`config.mk`:
```
export PLATFORM = ihp-sg13g2
export DESIGN_NAME = hex_scroll_ctrl
export DESIGN_NICKNAME = d
export VERILOG_FILES = /design/src/rtl/hex_scroll_pkg.sv /design/src/rtl/scroll_prescaler.sv /design/src/rtl/hex_scroll_ctrl.sv
export SDC_FILE = /design/constraint.sdc
export NUM_CORES = 2
export LEC_CHECK = 0
export BUFFER_PORTS_ARGS = -buffer_cell sg13g2_buf_2
export CORE_UTILIZATION = 30
export CTS_BUF_LIST = sg13g2_buf_16
export DETAILED_ROUTE_END_ITERATION = 6
export SLEW_MARGIN = 20
export SYNTH_ARGS = -nofsm -noshare
export SYNTH_HDL_FRONTEND = slang
export SYNTH_SLANG_ARGS = --single-unit
```
`constraint.sdc`:
```
create_clock -name CLOCK_50 -period 2.76 [get_ports CLOCK_50]
set_input_delay 0.552 -clock CLOCK_50 [delete_from_list [all_inputs] [get_ports CLOCK_50]]
set_output_delay 0.552 -clock CLOCK_50 [all_outputs]
set_load 0.005 [all_outputs]
```
`src/rtl/hex_scroll_pkg.sv`:
```
// ----------------------------------------------------------------------------
// hex_scroll_pkg
// Shared types and constants for the seven-segment scroller.
//   state_e     : sequencer states (IDLE, RUN, PAUSED)
//   BLANK       : active-low glyph with every segment off
//   NUM_DIGITS  : number of HEX digits in the display window
//   GLYPH_*     : active-low {g,f,e,d,c,b,a} glyphs for the "ScroLL" banner
// ----------------------------------------------------------------------------
package hex_scroll_pkg;

    typedef enum logic [1:0] {
        IDLE   = 2'd0,
        RUN    = 2'd1,
        PAUSED = 2'd2
    } state_e;

    localparam logic [6:0] BLANK      = 7'h7F;
    localparam int         NUM_DIGITS = 6;

    localparam logic [6:0] GLYPH_S = 7'b0010010;
    localparam logic [6:0] GLYPH_C = 7'b0100111;
    localparam logic [6:0] GLYPH_R = 7'b0101111;
    localparam logic [6:0] GLYPH_O = 7'b0100011;
    localparam logic [6:0] GLYPH_L = 7'b1000111;

endpackage

```
`src/rtl/scroll_prescaler.sv`:
```
// ----------------------------------------------------------------------------
// scroll_prescaler
// Divides the system clock down to the scroll step rate.
//   clk_i       : system clock
//   rst_i       : synchronous active-high reset
//   en_i        : count this cycle
//   clr_i       : force the count to zero (overrides en_i)
//   speed_sel_i : step period = TICK_CYCLES >> speed_sel_i (at least 1)
//   tick_o      : one-cycle pulse on the last count of a period
// With neither en_i nor clr_i asserted the count is held.
// ----------------------------------------------------------------------------
module scroll_prescaler #(
    parameter int TICK_CYCLES = 12_500_000
) (
    input  logic       clk_i,
    input  logic       rst_i,
    input  logic       en_i,
    input  logic       clr_i,
    input  logic [1:0] speed_sel_i,
    output logic       tick_o
);

    localparam int CW = $clog2(TICK_CYCLES + 1);

    logic [CW-1:0] cnt_q;
    logic [CW-1:0] limit;
    logic [CW-1:0] last;

    // A shifted period of zero degenerates to a tick every enabled cycle.
    always_comb begin
        limit = CW'(TICK_CYCLES >> speed_sel_i);
        last  = (limit == '0) ? '0 : limit - 1'b1;
    end

    // ">=" rather than "==": a speed change that lands the count beyond the
    // new period still produces a tick instead of running to wrap-around.
    assign tick_o = en_i && !clr_i && (cnt_q >= last);

    // NOTE: sequential state uses non-blocking assignments so every register
    // samples the pre-edge values of the others, independent of block order.
    always_ff @(posedge clk_i) begin
        if (rst_i || clr_i) begin
            cnt_q <= '0;
        end else if (en_i) begin
            cnt_q <= tick_o ? '0 : cnt_q + 1'b1;
        end
    end

endmodule

```
`src/rtl/hex_scroll_ctrl.sv`:
```
// ----------------------------------------------------------------------------
// hex_scroll_ctrl
// Scrolls a stored glyph message across six active-low seven-segment digits
// (HEX5 leftmost ... HEX0 rightmost). The message loops with six trailing
// blanks so the text leaves the display fully before re-entering.
//   CLOCK_50         : system clock
//   RESET            : synchronous active-high reset
//   wr_en/addr/data  : glyph buffer write port (accepted in any state)
//   msg_len          : message length, captured on start, clamped to MSG_MAX
//   start / stop     : one-cycle control pulses (stop wins when both)
//   pause            : level, freezes scrolling while high
//   dir              : 0 = text moves left (pos++), 1 = right (pos--)
//   speed_sel        : step period = TICK_CYCLES >> speed_sel
//   busy             : high in RUN or PAUSED
//   pos              : current window start index
//   HEX0..HEX5       : registered digit outputs
// ----------------------------------------------------------------------------
module hex_scroll_ctrl #(
    parameter int         MSG_MAX     = 32,
    parameter int         TICK_CYCLES = 12_500_000,
    parameter logic [6:0] BLANK       = hex_scroll_pkg::BLANK
) (
    input  logic                       CLOCK_50,
    input  logic                       RESET,
    input  logic                       wr_en,
    input  logic [$clog2(MSG_MAX)-1:0] wr_addr,
    input  logic [6:0]                 wr_data,
    input  logic [$clog2(MSG_MAX):0]   msg_len,
    input  logic                       start,
    input  logic                       stop,
    input  logic                       pause,
    input  logic                       dir,
    input  logic [1:0]                 speed_sel,
    output logic                       busy,
    output logic [$clog2(MSG_MAX):0]   pos,
    output logic [6:0]                 HEX0,
    output logic [6:0]                 HEX1,
    output logic [6:0]                 HEX2,
    output logic [6:0]                 HEX3,
    output logic [6:0]                 HEX4,
    output logic [6:0]                 HEX5
);

    import hex_scroll_pkg::*;

    localparam int AW = $clog2(MSG_MAX);
    localparam int PW = AW + 1;
    // Wide enough for pos + 5 with pos up to MSG_MAX + 5.
    localparam int LW = AW + 2;

    state_e        state_q;
    logic [PW-1:0] pos_q;
    logic [PW-1:0] len_q;
    logic [6:0]    buf_q [MSG_MAX];
    logic [6:0]    hex_q [NUM_DIGITS];

    logic [LW-1:0] loop_len;
    logic [PW-1:0] len_clamped;
    logic [PW-1:0] pos_step;
    logic          start_ok;
    logic          tick;
    logic          presc_en;
    logic          presc_clr;
    logic [LW-1:0] win_idx [NUM_DIGITS];
    logic [6:0]    hex_d   [NUM_DIGITS];

    assign loop_len    = LW'(len_q) + LW'(NUM_DIGITS);
    assign start_ok    = start && (msg_len != '0);
    assign len_clamped = (msg_len > PW'(MSG_MAX)) ? PW'(MSG_MAX) : msg_len;

    // Counting follows the effective run condition of the current cycle, so
    // a freeze takes hold on the cycle pause rises and the held count resumes
    // on the cycle it falls. Stop and a restart both zero the count.
    assign presc_en  = (state_q != IDLE) && !pause;
    assign presc_clr = (state_q == IDLE) || stop || start_ok;

    scroll_prescaler #(
        .TICK_CYCLES (TICK_CYCLES)
    ) u_prescaler (
        .clk_i       (CLOCK_50),
        .rst_i       (RESET),
        .en_i        (presc_en),
        .clr_i       (presc_clr),
        .speed_sel_i (speed_sel),
        .tick_o      (tick)
    );

    always_comb begin
        if (dir) begin
            pos_step = (pos_q == '0) ? PW'(loop_len - 1'b1) : pos_q - 1'b1;
        end else begin
            pos_step = (LW'(pos_q) == loop_len - 1'b1) ? '0 : pos_q + 1'b1;
        end
    end

    always_ff @(posedge CLOCK_50) begin
        if (RESET) begin
            state_q <= IDLE;
            pos_q   <= '0;
            len_q   <= '0;
        end else if (stop) begin
            state_q <= IDLE;
            pos_q   <= '0;
        end else if (start_ok) begin
            state_q <= RUN;
            pos_q   <= '0;
            len_q   <= len_clamped;
        end else if (state_q != IDLE) begin
            state_q <= pause ? PAUSED : RUN;
            if (tick) begin
                pos_q <= pos_step;
            end
        end
    end

    // NOTE: the glyph buffer has no reset; it is plain RAM whose contents are
    // only meaningful once written, and a reset term would block RAM mapping.
    always_ff @(posedge CLOCK_50) begin
        if (wr_en) begin
            buf_q[wr_addr] <= wr_data;
        end
    end

    // Window mux. pos + k never reaches twice the loop length, so one
    // conditional subtract is a full modulo. A write landing on a displayed
    // address this cycle is forwarded so the pins show it one cycle later.
    always_comb begin
        for (int k = 0; k < NUM_DIGITS; k++) begin
            // NOTE: every combinational output gets a default before any
            // conditional assignment so no path can infer a latch.
            hex_d[k]   = BLANK;
            win_idx[k] = LW'(pos_q) + LW'(k);
            if (win_idx[k] >= loop_len) begin
                win_idx[k] = win_idx[k] - loop_len;
            end
            if (win_idx[k] < LW'(len_q)) begin
                if (wr_en && (wr_addr == win_idx[k][AW-1:0])) begin
                    hex_d[k] = wr_data;
                end else begin
                    hex_d[k] = buf_q[win_idx[k][AW-1:0]];
                end
            end
        end
    end

    always_ff @(posedge CLOCK_50) begin
        for (int k = 0; k < NUM_DIGITS; k++) begin
            if (RESET || (state_q == IDLE)) begin
                hex_q[k] <= BLANK;
            end else begin
                hex_q[k] <= hex_d[k];
            end
        end
    end

    assign busy = (state_q != IDLE);
    assign pos  = pos_q;
    assign HEX5 = hex_q[0];
    assign HEX4 = hex_q[1];
    assign HEX3 = hex_q[2];
    assign HEX2 = hex_q[3];
    assign HEX1 = hex_q[4];
    assign HEX0 = hex_q[5];

endmodule

```
==> flow_metrics.env <==
export IMPL_r2r_end="hex_q[2][4]"
export IMPL_wire_per_inst_um=43.02
export IMPL_layout_min_cycle_time_ns=3.217
export IMPL_crit_type="reg2reg"
export IMPL_swShare_pct=29.43
export IMPL_ff2ff_path_depth=20
export IMPL_drtAntennaViolNets=0
export IMPL_drc=0
export IMPL_min_path_type="reg2reg"
export IMPL_violations="negative setup slack"
export IMPL_ir_drop_mv=5.921
export IMPL_hold_ws_ns=0.2992
export IMPL_drive_above_1_share_pct=15.38
export IMPL_synth_mux_area_share_pct=25.21
export IMPL_p_clk_share_pct=24.6
export IMPL_nets=5177
export IMPL_path_cells="buf_8 > nor2_2 > xnor2_1 > buf_8 > buf_1 > nor4_2 > nor4_2 > a221oi_1 > buf_4 > mux2_1 > nor4_2 > nor2_2 > buf_8 > buf_16 > buf_16 > mux2_1 > a221oi_1 > a22oi_1 > nand3_1 > nand3_1"
export IMPL_synth_compound_area_share_pct=14.83
export IMPL_cts_root_buf="buf_16"
export IMPL_outcome="finished, violations left"
export IMPL_track_usage_pct=11.57
export IMPL_yosysTopAreaCell="dfrbpq_1"
export IMPL_grt_start_max_net_pins=9
export IMPL_p_int_uw=11730
export IMPL_fin_worst_skew_ns=0.01525
export IMPL_grt_overflow_total=0
export IMPL_critical_path_slowest_cell="a221oi_1"
export IMPL_syn_area_mm2=0.06171
export IMPL_worstHoldPathCells=2
export IMPL_pre_cts_slack_ns=-0.5769
export IMPL_synth_top_area_share_pct=24.14
export IMPL_max_clock_path_buffers=3
export IMPL_drv_fanout=0
export IMPL_pwr_share_seq_pct=46.2
export IMPL_cts_buffers=47
export IMPL_core_area_mm2=0.2038
export IMPL_hold_viol_final=0
export IMPL_synthTopCellsByArea="dfrbpq_1 24%, mux4_1 14%, mux2_1 11%"
export IMPL_total_power_uw=16630
export IMPL_r2r_setup_slack_ns=-0.46
export IMPL_die_h_um=488.5
export IMPL_gp_congestion=0.6509
export IMPL_max_stage_delay_ns=0.24
export IMPL_path_clk_slew_ns=0.02
export IMPL_vias=38600
export IMPL_slew_violations=0
export IMPL_fin_crit_sh_pct=116.6
export IMPL_drv_cap=0
export IMPL_synth_comb_area_leader="multiplexers"
export IMPL_rr_startpoint="len_q[1]"
export IMPL_critPathLaunchType="flop"
export IMPL_p_per_area_mw_per_mm2=220.5
export IMPL_grt_pass1_wl_um=308000
export IMPL_power_frac_comb_pct=29.3
export IMPL_setup_slack_ns=-0.4572
export IMPL_diodes=0
export IMPL_rsz0062_at_grt="true"
export IMPL_max_slew_margin_pct=80.55
export IMPL_antenna_found_initial=1
export IMPL_cts_tree="built"
export IMPL_synth_simple_gate_area_share_pct=19.54
export IMPL_ys_top_cells_by_count="474 x buf_1, 389 x mux2_1, 304 x dfrbpq_1"
export IMPL_cts_max_level=3
export IMPL_leakagePower_uw=8.533
export IMPL_crit_start="len_q[1]"
export IMPL_synth_most_common_cell="buf_1"
export IMPL_max_clock_freq_ghz=0.3108
export IMPL_dr_pass1_iters=6
export IMPL_syn_to_final_growth_pct=22.22
export IMPL_final_setup_tns_ns=-12.01
export IMPL_avgViaCountPerCell=7.496
export IMPL_end_kind="flop"
export IMPL_syn_area_per_cell_um2=14.94
export IMPL_rows=119
export IMPL_synthFlopType="dfrbpq_1"
export IMPL_p_sw_uw=4895
export IMPL_cp_data_arrival_time_ns=3.38
export IMPL_clk_latency_ns=0.30
export IMPL_ys_seq_area_share_pct=24.14
export IMPL_setup_viol=42
export IMPL_io_buffers=75
export IMPL_die_area_mm2=0.2387
export IMPL_routed_wl_um=221500
export IMPL_yosysWarnings=1
export IMPL_crit_path_end="hex_q[2][4]"
export IMPL_drtIter0Drc=4885
export IMPL_synth_xor_area_share_pct=3.035
export IMPL_nWellTaps=0
export IMPL_dpl_hpwl_um=176800
export IMPL_synth_cell_types=42
export IMPL_worstMarginPinSlew_ns=0.4878
export IMPL_crit_fanout=7
export IMPL_synth_seq_cells=304
export IMPL_top_level_ports=76
export IMPL_first_global_vias=35750
export IMPL_start_util_pct=30.28
export IMPL_cts_sinks=304
export IMPL_cp_required_ns=2.93
export IMPL_die_x_um=488.5
export IMPL_syn_inst=4131
==> area by class of cell <==
cell class                 instances  area, um^2
timing repair buffer            1445       16410
sequential                       304       14900
inverter                          74       419.1
clock buffer                      49        2223
tie                              304        2206
fill                           12860      128400
multi-input combinational       2974       39260
==> state kept, by name, indices dropped and copies added (netlist names) <==
register / count
buf_q: 224
hex_q: 42
u_prescaler.cnt_q: 24
len_q: 6
pos: 6
state_q: 2
==> critical path, delay by kind of cell, from the launching register on <==
family,cells,cell delay [ns]
compound gates,3,0.67
xor+xnor,1,0.15
buf+inv,7,0.78
flops,1,0.22
mux,2,0.31
simple gates,7,0.93
==> cells by family (layout without fill, tap and decap cells) <==
family | Yosys count | after routing
compound gates | 869 | 869
buf+inv | 852 | 1568
xor+xnor | 129 | 129
flops | 304 | 304
other cells | 1 | 304
simple gates | 1364 | 1364
mux | 612 | 612
==> cells in the final DEF, fill, tap and decap left out, drive strengths merged, types with 83 or more instances in the layout <==
cell,instances
a21oi,220
mux4,223
a22oi,159
nand2,298
nor3,121
a221oi,148
nor2,287
dfrbpq,304
nor4,83
buf,1494
tiehi,304
xnor2,108
mux2,389
nand3,204
o21ai,296
==> through the flow <==
stage	cell area, um^2	std cells	util (%)
after global placement	69230	4912	33.97
after global routing	75420	5150	37.00
after detailed placement	69240	4913	33.97
after floorplan	63910	4434	-
final	75420	5150	37.00
after CTS	73790	5094	36.20
==> metal layers <==
metal   vias up  GRT usage [%]  routed length [um]
Metal1    17050              -                   -
Metal2    17790          25.11               87220
Metal3     3439          18.71               96970
Metal5        -         0.7314                5851
Metal4      324          2.353               31500
==> power groups by stage <==
stage | Sequential (uW) | Clock, uW | Combinational [uW]
finish | 7680 | 4080 | 4870
global route | 7720 | 4250 | 5090
CTS | 7610 | 4080 | 4610
detailed placement | 7660 | 0 | 4460
global placement | 7630 | 0 | 4400
floorplan | 6820 | 0 | 3620
==> worst min-delay path by stage <==
stage / start / endpoint / slack (ns)
floorplan: u_prescaler.cnt_q[5] / u_prescaler.cnt_q[5] / 0.32
global placement: buf_q[3][3] / buf_q[3][3] / 0.27
detailed placement: buf_q[3][3] / buf_q[3][3] / 0.29
CTS: buf_q[3][3] / buf_q[3][3] / 0.29
global route: buf_q[3][3] / buf_q[3][3] / 0.30
finish: buf_q[3][3] / buf_q[3][3] / 0.30
==> what timing repair did <==
| action | CTS | global route |
|---|---|---|
| hold buffers | 0 | 0 |
| setup endpoints to repair | 42 | 42 |
| hold endpoints to repair | 0 | 0 |
| pin swaps | 111 | 115 |
| setup buffers | 140 | 70 |
| gates resized for setup | 203 | 155 |
Note: power is estimated with default switching activity, not from simulation.
